--- config.mk ---
export PLATFORM = ihp-sg13g2
export DESIGN_NAME = vga_v_tracker
export DESIGN_NICKNAME = d
export VERILOG_FILES = /design/src/rtl/vga_v_tracker.sv
export SDC_FILE = /design/constraint.sdc
export NUM_CORES = 1
export LEC_CHECK = 0
export BUFFER_PORTS_ARGS = -buffer_cell sg13g2_buf_2
export CAP_MARGIN = 20
export CORE_UTILIZATION = 25
export DETAILED_ROUTE_END_ITERATION = 10
export HOLD_SLACK_MARGIN = 0.12
export PLACE_DENSITY = 0.51
export SYNTH_ARGS = -nofsm -noshare
export SYNTH_HDL_FRONTEND = slang
export SYNTH_SLANG_ARGS = --single-unit
--- constraint.sdc ---
create_clock -name i_clk -period 1.2 [get_ports i_clk]
set_input_delay 0.06 -clock i_clk [delete_from_list [all_inputs] [get_ports i_clk]]
set_output_delay 0.06 -clock i_clk [all_outputs]
set_load 0.05 [all_outputs]
--- src/rtl/vga_v_tracker.sv ---
// Vertical VGA tracker: counts rising edges of the horizontal sync into lines and frame phases.
// Optional macro VGA_V_TRACKER_CHECK_EN adds a sticky line-period consistency check on o_err.
module vga_v_tracker #(
  parameter int P_CNT_WIDTH     = 10,
  parameter int P_V_VISIBLE     = 480,
  parameter int P_V_BACK_PORCH  = 33,
  parameter int P_V_SYNC        = 2,
  parameter int P_V_FRONT_PORCH = 10,
  parameter int P_PERIOD_WIDTH  = 12
) (
  input  logic                   i_clk,
  input  logic                   i_reset,
  input  logic                   i_h_sync,
  output logic                   o_v_sync,
  output logic                   o_v_visible,
  output logic [P_CNT_WIDTH-1:0] o_line,
  output logic                   o_frame_start,
  output logic                   o_err
);

  localparam int LP_TOTAL = P_V_VISIBLE + P_V_BACK_PORCH + P_V_SYNC + P_V_FRONT_PORCH;
  localparam logic [P_CNT_WIDTH-1:0] LP_LINE_LAST  = P_CNT_WIDTH'(LP_TOTAL - 1);
  localparam logic [P_CNT_WIDTH-1:0] LP_VIS_LAST   = P_CNT_WIDTH'(P_V_VISIBLE - 1);
  localparam logic [P_CNT_WIDTH-1:0] LP_BACK_LAST  = P_CNT_WIDTH'(P_V_BACK_PORCH - 1);
  localparam logic [P_CNT_WIDTH-1:0] LP_SYNC_LAST  = P_CNT_WIDTH'(P_V_SYNC - 1);
  localparam logic [P_CNT_WIDTH-1:0] LP_FRONT_LAST = P_CNT_WIDTH'(P_V_FRONT_PORCH - 1);

  typedef enum logic [1:0] {
    ST_VISIBLE,
    ST_BACK_PORCH,
    ST_SYNC,
    ST_FRONT_PORCH
  } state_t;

  state_t                 r_state;
  state_t                 w_state_next;
  logic [P_CNT_WIDTH-1:0] r_phase_cnt;
  logic [P_CNT_WIDTH-1:0] r_line;
  logic                   r_hs_prev;
  logic                   r_armed;
  logic                   r_v_sync;
  logic                   r_v_visible;
  logic                   r_frame_start;
  logic                   w_boundary;
  logic                   w_phase_last;

  // r_armed blocks a sync that is already high at reset release from counting.
  assign w_boundary = i_h_sync & ~r_hs_prev & r_armed;

  always_comb begin
    w_phase_last = 1'b0;
    w_state_next = ST_VISIBLE;
    case (r_state)
      ST_VISIBLE: begin
        w_phase_last = (r_phase_cnt == LP_VIS_LAST);
        w_state_next = ST_BACK_PORCH;
      end
      ST_BACK_PORCH: begin
        w_phase_last = (r_phase_cnt == LP_BACK_LAST);
        w_state_next = ST_SYNC;
      end
      ST_SYNC: begin
        w_phase_last = (r_phase_cnt == LP_SYNC_LAST);
        w_state_next = ST_FRONT_PORCH;
      end
      default: begin
        w_phase_last = (r_phase_cnt == LP_FRONT_LAST);
        w_state_next = ST_VISIBLE;
      end
    endcase
  end

  always_ff @(posedge i_clk or posedge i_reset) begin
    if (i_reset) begin
      r_state       <= ST_VISIBLE;
      r_phase_cnt   <= '0;
      r_line        <= '0;
      r_hs_prev     <= 1'b0;
      r_armed       <= 1'b0;
      r_v_sync      <= 1'b0;
      r_v_visible   <= 1'b1;
      r_frame_start <= 1'b0;
    end else begin
      r_hs_prev     <= i_h_sync;
      r_armed       <= r_armed | ~i_h_sync;
      r_frame_start <= 1'b0;
      if (w_boundary) begin
        r_frame_start <= (r_line == LP_LINE_LAST);
        r_line        <= (r_line == LP_LINE_LAST) ? '0 : r_line + P_CNT_WIDTH'(1);
        if (w_phase_last) begin
          r_phase_cnt <= '0;
          r_state     <= w_state_next;
          r_v_sync    <= (w_state_next == ST_SYNC);
          r_v_visible <= (w_state_next == ST_VISIBLE);
        end else begin
          r_phase_cnt <= r_phase_cnt + P_CNT_WIDTH'(1);
        end
      end
    end
  end

  assign o_v_sync      = r_v_sync;
  assign o_v_visible   = r_v_visible;
  assign o_line        = r_line;
  assign o_frame_start = r_frame_start;

`ifdef VGA_V_TRACKER_CHECK_EN
  logic [P_PERIOD_WIDTH-1:0] r_period;
  logic [P_PERIOD_WIDTH-1:0] r_ref_period;
  logic                      r_started;
  logic                      r_ref_valid;
  logic                      r_err;

  // r_period holds the clocks elapsed since the previous boundary, saturating.
  always_ff @(posedge i_clk or posedge i_reset) begin
    if (i_reset) begin
      r_period     <= '0;
      r_ref_period <= '0;
      r_started    <= 1'b0;
      r_ref_valid  <= 1'b0;
      r_err        <= 1'b0;
    end else if (w_boundary) begin
      r_period <= P_PERIOD_WIDTH'(1);
      if (!r_started) begin
        r_started <= 1'b1;
      end else if (!r_ref_valid) begin
        r_ref_period <= r_period;
        r_ref_valid  <= 1'b1;
      end else if (r_period != r_ref_period) begin
        r_err <= 1'b1;
      end
    end else if (r_period != '1) begin
      r_period <= r_period + P_PERIOD_WIDTH'(1);
    end
  end

  assign o_err = r_err;
`else
  localparam int LP_UNUSED_PERIOD_W = P_PERIOD_WIDTH;
  assign o_err = 1'b0;
`endif

endmodule

### Word-level counts from Yosys, hierarchy flattened

Index checks and enable logic that the tools add are counted.
W data, S select, Z words.

* output and inout port bits: 14
* bits in registers: 27

* reduce and logical (&&, ||, !) cells: 3
* bitwise operators: 5
* equality and inequality tests: 8
* multiplexer cells: 5
* add/sub/neg operators: 2

Operator list (number)
* $add A10 B1 Y10 const B: 2
* $mux W10: 2
* $eq A10 B1 Y1 const B: 1
* $eq A10 B10 Y1 const B: 1
* $eq A10 B4 Y1 const B: 1
* $eq A10 B6 Y1 const B: 1
* $eq A10 B9 Y1 const B: 1
* $pmux W2 S3: 1
* $eq A2 B2 Y1 const B: 2
* $logic_not A2 Y1: 2
* $pmux W1 S3: 1
* $and A1 B1 Y1: 2
* $eq A2 B1 Y1 const B: 1
* $not A1 Y1: 2
* $reduce_and A2 Y1: 1
* $mux W1: 1
* $or A1 B1 Y1: 1

### Depth between registers and ports, before layout

Gate-level depths: netlist (run 1).

* word-level depth: 4
* mapped depth: 6
* gate-level depth less buffers: 5

### Worst setup path after synthesis (run 1)

Ideal clock, no wire load.

* path type: reg2reg
* start: register r_line[2], in the netlist o_line[2]
* end: register r_line[9], in the netlist o_line[9]
* clock period less this slack: 1214 ps
* required time: 1079 ps
* cell stages (with the launch flop): 6
* slack: -14 ps
* path buffers: 0
* arrival: 1093 ps
* setup time: 121 ps
* cell sequence: dfrbpq_1 -> nand4_1 -> nor3_1 -> nand4_1 -> xor2_1 -> nor2_1

* cells in the longest elaborated chain, start to end: 2
* elaborated cells on any way between the ends: 3

RTL lines
* from (decl): RTL line 38 `logic [P_CNT_WIDTH-1:0] r_line;`
* from (signal assigned): RTL line 89 `r_line <= (r_line == LP_LINE_LAST) ? '0 : r_line + P_CNT_WIDTH'(1);`
* $add A10 B1 Y10 or $eq A10 B10 Y1 (tied branches): RTL line 89
* $mux W10 *: RTL line 89

Every way passes the cells marked *; elsewhere a longest branch is shown, timed or not.
A chain may end at the register's enable or synchronous reset.

### Final worst setup path (run 1)

* start: register r_phase_cnt[3]
* end: register r_v_sync, in the netlist o_v_sync

* cells in the longest elaborated chain, start to end: 3
* elaborated cells on any way between the ends: 6

RTL lines
* from (decl): RTL line 37 `logic [P_CNT_WIDTH-1:0] r_phase_cnt;`
* from (signal assigned): RTL line 96 `r_phase_cnt <= r_phase_cnt + P_CNT_WIDTH'(1);`
* $eq A10 B4 Y1, or another cell as far along: RTL line 67 `w_phase_last = (r_phase_cnt == LP_FRONT_LAST);`
* $pmux W1 S3 *: RTL line 53 `case (r_state)`
* $reduce_and A2 Y1 (no line) *
* to (signal assigned): RTL line 93 `r_v_sync <= (w_state_next == ST_SYNC);`
* to (decl): RTL line 41 `logic r_v_sync;`

Marks and branches as above.

==> flow_metrics.tcl, run 1 <==
set metrics [dict create \
    status "finished clean" \
    critPathKind "reg2reg" \
    drv_fanout 0 \
    start_util_pct 25.59 \
    peakVddDrop_mv 4.077 \
    startpoint_type "flop" \
    hold_path.class "in2async" \
    slew-limit-headroom_pct 91.71 \
    maxCapViolCount 0 \
    grtUsageTotal_pct 3.139 \
    placedInstanceArea_um2 2564 \
    drive_above_1_share_pct 20.00 \
    ys_ff_latch 27 \
    fill_cells 615 \
    period_needed_ps 1142 \
    critPathBufInv 1 \
    gp_congestion 0.4940 \
    power_density_nw_per_um2 927.9 \
    cts.sinks 27 \
    clk_pin_slew_ps 50 \
    cp_slowest_cell "dfrbpq_1" \
    taps 0 \
    nets 164 \
    cts_max_level 2 \
    slew_viol_final 0 \
    hold_ws_ps 224.1 \
    worstPathRequired_ps 1280 \
    yosys.area.top_type "dfrbpq_1" \
    grt_pass1_wl_mm 6.004 \
    antenna_found_initial 0 \
    stdcell_count 160 \
    avgSynthCellArea_um2 19.09 \
    syn-num-nets 124 \
    grt_use_metal3_pct 5.446 \
    wire_per_inst_um 23.13 \
    finalCritPeriodShare_pct 95.18 \
    dr.pass1.iters 4 \
    port_buffers 15 \
    reg2regPathDepth 6 \
    clock_skew_ps 2.717 \
    setup_viol 0 \
    overflow 0 \
    dieArea_um2 17190 \
    hold_viol_final 0 \
    die_h_um 131.1 \
    antenna_left 0 \
    tritoncts "built" \
    rrSetupSlack_ps 60 \
    fin_util_pct 29.77 \
    r2r-start "r_phase_cnt[3]" \
    yosys_warnings 1 \
    post-route-drc-count 0 \
    gr-usage-metal2_pct 7.330 \
    coreArea_um2 9027 \
    multi_input_area_um2 936.2 \
    synth_area_leaders "dfrbpq_1, xnor2_1, xor2_1" \
    root_buffer "buf_4" \
    num_io_pins 17 \
    yosysUniqueCellTypes 24 \
    cts_buffer_depth 2 \
    drt-total-wl_mm 3.701 \
    vias 912 \
    setup-tns-final_ps 0 \
    crit_family "simple AND/OR/NAND/NOR gates" \
    crit_arrival_ps 1230 \
    rows 25 \
    viasPerCell 5.700 \
    first_iter_violations 21 \
    clock_latency_ps 200 \
    dpl.cell_count 150 \
    syn_area_um2 2310 \
    hpwl_mm 2.806 \
    crit_fanout 4 \
    end_kind "flop" \
    tightest_slew_ps 207.9 \
    r2r-end "o_v_sync" \
    busiest_layer "Metal2" \
    diodes 0 \
    final_area_um2 2687 \
    cellLeakagePower_nw 404.1 \
    areaGrowthSynthToFinish_pct 16.34 \
    crit_cells 6 \
    metal4_usage_pct 0 \
    seq_area_um2 1326 \
    path_cells "nor2b_1 -> mux2_1 -> a22oi_1 -> nor4_2 -> buf_2 -> mux2_1" \
    grt_pass1_vias 1004 \
    syn-instance-count 121 \
    fmax_mhz 875.5 \
    numCtsBuffers 5 \
    slowest_delay_ps 230 \
    ys_seq_area_share_pct 57.27 \
    cp_common_cell "mux2_1" \
    grt_start_max_net_pins 9 \
    die_w_um 131.1 \
    synth_top_area_share_pct 57.27 \
]
## cell families after synthesis
group	count (synthesis)	synth area share [%]
other cells	1	0.3142
buf+inv	8	2.200
flops	27	57.27
simple gates	57	22.39
compound gates	3	1.648
xor+xnor	22	13.83
mux	3	2.357
## routing by layer
layer,wire length (µm),share of wire [%],vias to the layer above
Metal5,0,0,-
Metal4,23,0.62,0
Metal3,1728,47,6
Metal2,1950,53,406
Metal1,-,-,500
## power by group
group / internal (W) / switching [W]
sequential: 0.00147 / 0.000147
combinational: 0.000211 / 0.000315
clock: 0.000157 / 0.000193
total: 0.00184 / 0.000656
## final cells by class
class | count | share of cell area [%]
Multi-Input combinational cell | 85 | 34.84
Clock buffer | 5 | 2.701
Clock inverter | 1 | 0.2026
Sequential cell | 27 | 49.36
Tie cell | 1 | 0.2701
Timing Repair Buffer | 35 | 11.34
Inverter | 6 | 1.283
## worst max path at each step
stage | start | end
6_report | r_phase_cnt[3] | o_v_sync
5_1_grt | r_phase_cnt[3] | o_v_sync
4_1_cts | r_state[0] | r_phase_cnt[3]
3_5_place_dp | r_state[0] | r_phase_cnt[3]
3_3_place_gp | r_phase_cnt[6] | r_phase_cnt[7]
2_1_floorplan | r_phase_cnt[3] | o_v_sync
## synth_stat cells
| cell | instances |
|---|---|
| xnor2_1 | 11 |
| nor2b_1 | 3 |
| nor4_2 | 2 |
| nand3b_1 | 1 |
| nor4_1 | 4 |
| and2_1 | 4 |
| nor3_1 | 3 |
| a21o_1 | 1 |
| nand3_1 | 7 |
| nand4_1 | 5 |
| dfrbpq_1 | 27 |
| nand2b_1 | 2 |
| buf_1 | 1 |
| buf_2 | 1 |
| a22oi_1 | 1 |
| inv_2 | 1 |
| tielo | 1 |
| inv_1 | 5 |
| a21oi_2 | 1 |
| xor2_1 | 11 |
| mux2_1 | 3 |
| or2_1 | 1 |
| nor2_1 | 19 |
| nand2_1 | 6 |
## metrics by stage
stage	total power [W]	setup WS [ps]
detailed placement	0.002164	-5.961
global route	0.002608	-1.736
CTS	0.002514	18.91
floorplan	0.001982	21.34
finish	0.002493	57.84
global placement	0.002158	46.30
## state kept, by name (all words and copies together) (netlist names)
name / cells
r_armed: 1
o_v_visible: 1
r_state: 2
o_frame_start: 1
o_line: 10
o_v_sync: 1
r_hs_prev: 1
r_phase_cnt: 10
## cell usage in the layout (no fill, tap or decap), types with 2 or more instances in the layout
master / Yosys / routed
nand2_1: 6 / 6
buf_2: 1 / 19
xor2_1: 11 / 11
and2_1: 4 / 4
mux2_1: 3 / 3
xnor2_1: 11 / 11
inv_1: 5 / 6
nor4_2: 2 / 2
nand2b_1: 2 / 2
nand4_1: 5 / 5
dfrbpq_1: 27 / 25
buf_1: 1 / 14
nand3_1: 7 / 7
buf_4: 0 / 6
nor3_1: 3 / 2
dfrbpq_2: 0 / 2
nor2_1: 19 / 19
nor2b_1: 3 / 3
nor4_1: 4 / 4
## what timing repair did
item,4_1_cts,5_1_grt
endpoints found under the setup margin,7,9
hold endpoints to repair,2,0
cloned,0,0
gates resized for setup,1,2
pin swaps,0,3
setup buffers,0,3
hold buffers,1,0
(Power assumes the default switching activity.)
==> run 2, diff against run 1 <==
--- a/config.mk
+++ b/config.mk
@@ -10,7 +10,7 @@
 export CORE_UTILIZATION = 25
 export DETAILED_ROUTE_END_ITERATION = 10
 export HOLD_SLACK_MARGIN = 0.12
-export PLACE_DENSITY = 0.51
+export PLACE_DENSITY = 0.41
 export SYNTH_ARGS = -nofsm -noshare
 export SYNTH_HDL_FRONTEND = slang
 export SYNTH_SLANG_ARGS = --single-unit
==> flow_metrics.tcl, run 2 (synthesis gave the netlist of run 1 again) <==
set metrics [dict create \
    die_h_um 131.1 \
    drive_above_1_share_pct 23.31 \
    startpoint "r_state[0]" \
    grt_setup_unrepaired "true" \
    power_density_nw_per_um2 920.0 \
    grt_pass1_wl_mm 6.120 \
    antenna_left 0 \
    num_io_pins 17 \
    fmax_mhz 884.4 \
    cellLeakagePower_nw 400.5 \
    setup_viol 0 \
    cts_max_level 2 \
    hold_viol_final 0 \
    startpoint_type "flop" \
    slew_viol_final 0 \
    slowest_delay_ps 220 \
    rows 25 \
    layout_commonest_cell "dfrbpq_1" \
    hold_path.class "in2async" \
    hold_ws_ps 199.7 \
    hpwl_mm 2.836 \
    crit_arrival_ps 1220 \
    clock_latency_ps 200 \
    finalCritPeriodShare_pct 94.23 \
    slew-limit-headroom_pct 91.00 \
    end_kind "flop" \
    antenna_found_initial 0 \
    start_util_pct 25.59 \
    clk_pin_slew_ps 50 \
    path_cells "or2_1 -> nor4_2 -> a21oi_2 -> nor4_2 -> buf_2 -> mux2_1" \
    final_cell_mix "dfrbpq_1, nor2_1, buf_2, buf_1" \
    diodes 0 \
    grt_start_max_net_pins 9 \
    nets 167 \
    crit_fanout 6 \
    tritoncts "built" \
    r2r-start "r_state[0]" \
    grtUsageTotal_pct 3.262 \
    taps 0 \
    placedInstanceArea_um2 2564 \
    port_buffers 15 \
    dpl.cell_count 150 \
    drt-total-wl_mm 3.809 \
    coreArea_um2 9027 \
    vias 939 \
    drv_fanout 0 \
    worstPathRequired_ps 1290 \
    root_buffer "buf_4" \
    post-route-drc-count 0 \
    peakVddDrop_mv 7.991 \
    clock_skew_ps 7.133 \
    critPathKind "reg2reg" \
    gp_congestion 0.4595 \
    die_w_um 131.1 \
    dieArea_um2 17190 \
    cp_slowest_cell "dfrbpq_2" \
    dr.pass1.iters 2 \
    status "finished clean" \
    final_area_um2 2742 \
    wire_per_inst_um 23.37 \
    cts_buffer_depth 2 \
    maxCapViolCount 0 \
    viasPerCell 5.761 \
    cp_common_cell "nor4_2" \
    tightest_slew_ps 225.8 \
    p_total_w 0.002522 \
    cts.sinks 27 \
    overflow 0 \
    stdcell_count 163 \
    period_needed_ps 1131 \
    first_iter_violations 48 \
    areaGrowthSynthToFinish_pct 18.70 \
    grt_pass1_vias 1015 \
    numCtsBuffers 5 \
    fill_cells 617 \
]
run 2: what timing repair did:
item | CTS | global route
hold endpoints to repair | 2 | 0
hold buffers | 1 | 0
setup endpoints to repair | 0 | 11
setup buffers | 0 | 6
gates resized for setup | 0 | 9
run 2: per-stage QoR:
step	setup slack [ps]	util, %	setup TNS [ps]
CTS	16.17	29.45	0
global placement	87.16	28.40	0
detailed placement	18.72	28.40	0
global route	-5.048	30.37	-5.048
floorplan	21.34	-	0
finish	69.25	30.37	0
run 2: where the power goes:
part	internal [W]	switching (W)
logic	0.000215	0.000316
clock network	0.000157	0.000192
registers	0.00148	0.000163
run 2: layer usage:
layer | wire length (µm) | vias up | GRT usage [%]
Metal1 | - | 507 | -
Metal2 | 2157 | 426 | 8.267
Metal3 | 1626 | 6 | 5.181
Metal4 | 26 | 0 | 0
Metal5 | 0 | - | 0
run 2: area by class of cell:
type | instances | area, µm² | share of cell area, %
clock buffer | 5 | 72.58 | 2.647
clock inverter | 1 | 5.443 | 0.1985
inverter | 6 | 34.47 | 1.257
multi-input combinational | 85 | 965.3 | 35.21
sequential | 27 | 1332 | 48.58
tie | 1 | 7.258 | 0.2647
timing repair buffer | 38 | 324.8 | 11.85
run 2: worst paths after layout:
check / endpoint / slack (ps) / cells past startpoint
max: o_v_visible / 70 / 6
min: r_phase_cnt[2] / 200 / 2
max reg2reg: o_v_visible / 70 / 6
min reg2reg: r_armed / 290 / 1
max in group asynchronous: r_phase_cnt[8] / 710 / 3
min in group i_clk: r_armed / 290 / 1
run 2: worst max-delay path, delay by kind of cell, from the launching register on:
kind | cells | cell delay (ps)
DFF | 1 | 220
AOI/OAI and AO/OA | 1 | 70
muxes | 1 | 150
buffers and inverters | 1 | 130
and+or+nand+nor | 3 | 460
==> run 3, diff against run 2 <==
--- a/config.mk
+++ b/config.mk
@@ -10,7 +10,7 @@
 export CORE_UTILIZATION = 25
 export DETAILED_ROUTE_END_ITERATION = 10
 export HOLD_SLACK_MARGIN = 0.12
-export PLACE_DENSITY = 0.41
+export PLACE_DENSITY_LB_ADDON = 0.1
 export SYNTH_ARGS = -nofsm -noshare
 export SYNTH_HDL_FRONTEND = slang
 export SYNTH_SLANG_ARGS = --single-unit
==> flow_metrics.tcl, run 3 (synthesis gave the netlist of run 1 again) <==
set metrics [dict create \
    cts_buffer_depth 2 \
    clock_latency_ps 190 \
    metal4_usage_pct 0 \
    startpoint_type "input port" \
    dieArea_um2 17190 \
    first_iter_violations 29 \
    vias 924 \
    gr-usage-metal2_pct 7.440 \
    setup_viol 0 \
    clk_pin_slew_ps 50 \
    r2r-start "r_phase_cnt[3]" \
    clock_skew_ps 4.171 \
    slowest_delay_ps 340 \
    tightest_slew_ps 238.3 \
    root_buffer "buf_4" \
    num_io_pins 17 \
    dr.pass1.iters 4 \
    stdcell_count 165 \
    grt_use_metal3_pct 5.833 \
    hold_path.class "in2async" \
    drive_above_1_share_pct 23.03 \
    power_density_nw_per_um2 910.9 \
    dpl.cell_count 152 \
    wl_metal2_mm 1.958 \
    wire_per_inst_um 22.87 \
    cellLeakagePower_nw 399.2 \
    hpwl_mm 2.878 \
    period_needed_ps 1156 \
    fill_cells 613 \
    crit_fanout 6 \
    viasPerCell 5.600 \
    numCtsBuffers 5 \
    end_kind "flop" \
    coreArea_um2 9027 \
    grt_pass1_wl_mm 6.141 \
    crit_arrival_ps 1240 \
    drv_fanout 0 \
    die_w_um 131.1 \
    worstPathRequired_ps 1280 \
    grt_start_max_net_pins 9 \
    seq_area_um2 1328 \
    nets 169 \
    peakVddDrop_mv 4.801 \
    maxCapViolCount 0 \
    cts_max_level 2 \
    finalCritPeriodShare_pct 96.34 \
    critPathKind "in2reg" \
    grt_setup_unrepaired "true" \
    metal4_length_um 6 \
    busiest_layer "Metal2" \
    slew_viol_final 0 \
    antenna_found_initial 0 \
    cts.sinks 27 \
    post-route-drc-count 0 \
    gp_congestion 0.4605 \
    taps 0 \
    die_h_um 131.1 \
    diodes 0 \
    status "finished clean" \
    grt_pass1_vias 993 \
    cp_slowest_cell "dlygate4sd3_1" \
    final_cell_mix "dfrbpq_1, buf_2, nor2_1, buf_1" \
    layout_commonest_cell "dfrbpq_1" \
    startpoint "i_h_sync" \
    fmax_mhz 865.0 \
    grtUsageTotal_pct 3.274 \
    antenna_left 0 \
    start_util_pct 25.59 \
    drt-total-wl_mm 3.773 \
    p_total_w 0.002532 \
    tritoncts "built" \
    port_buffers 15 \
    hold_viol_final 0 \
    cp_common_cell "buf_2" \
    slew-limit-headroom_pct 90.50 \
    overflow 0 \
    rrSetupSlack_ps 70 \
    areaGrowthSynthToFinish_pct 20.35 \
    multi_input_area_um2 965.3 \
    path_cells "dlygate4sd3_1 -> buf_2 -> nand3b_1 -> buf_8 -> buf_2 -> nor4_2 -> buf_2 -> mux2_1" \
    rows 25 \
    dr_wl_metal3_mm 1.808 \
]
[run 3: changes by cell type in the layout (fill, tap and decap cells not counted), sizes merged]
cell and delta:
buf +2
[run 3: critical path, delay by kind of cell]
kind	cells	cell delay, ps
buffers and inverters	5	740
multiplexers	1	160
AND/OR/NAND/NOR	2	270
[run 3: final timing paths]
path | to | cells after the start
worst max register to register | o_v_visible | 6
min in group i_clk | r_armed | 1
worst min register to register | r_armed | 1
worst min-delay path | o_line[5] | 2
worst max-delay path | o_v_visible | 8
max in group asynchronous | o_line[4] | 3
[run 3: report_power, final]
part / internal (W) / switching, W
clock: 0.000157 / 0.000188
combinational: 0.000228 / 0.000336
sequential: 0.00147 / 0.000148
[run 3: timing repair]
item                                    in CTS  in global routing
hold buffers                                 1                  0
pin swaps                                    0                  6
setup buffers                                0                  6
hold endpoints to repair                     2                  0
gates resized for setup                      1                 12
endpoints found under the setup margin       7                 18
[run 3: per-stage QoR]
stage | setup slack, ps | hold slack [ps] | util [%] | TNS, ps | area, µm²
5_1_grt | -9.416 | 229.3 | 30.79 | -11.09 | 2780
6_report | 43.88 | 209.3 | 30.79 | 0 | 2780
3_3_place_gp | 6.563 | 166.8 | 28.52 | 0 | 2575
3_5_place_dp | -29.87 | 171.0 | 28.52 | -159.9 | 2575
4_1_cts | 1.474 | 214.6 | 29.59 | 0 | 2671
2_1_floorplan | 21.34 | 92.23 | - | 0 | 2317
[run 3: cell type report]
class / count / share of cell area, %
sequential: 27 / 47.78
multi-input combinational: 85 / 34.73
timing repair buffer: 40 / 13.19
clock buffer: 5 / 2.611
inverter: 6 / 1.240
tie: 1 / 0.2611
clock inverter: 1 / 0.1958
[run 3: layer usage]
layer   vias to the layer above  share of wire [%]
Metal5                        -                  0
Metal4                        0               0.16
Metal1                      511                  -
Metal2                      411                 52
Metal3                        2                 48
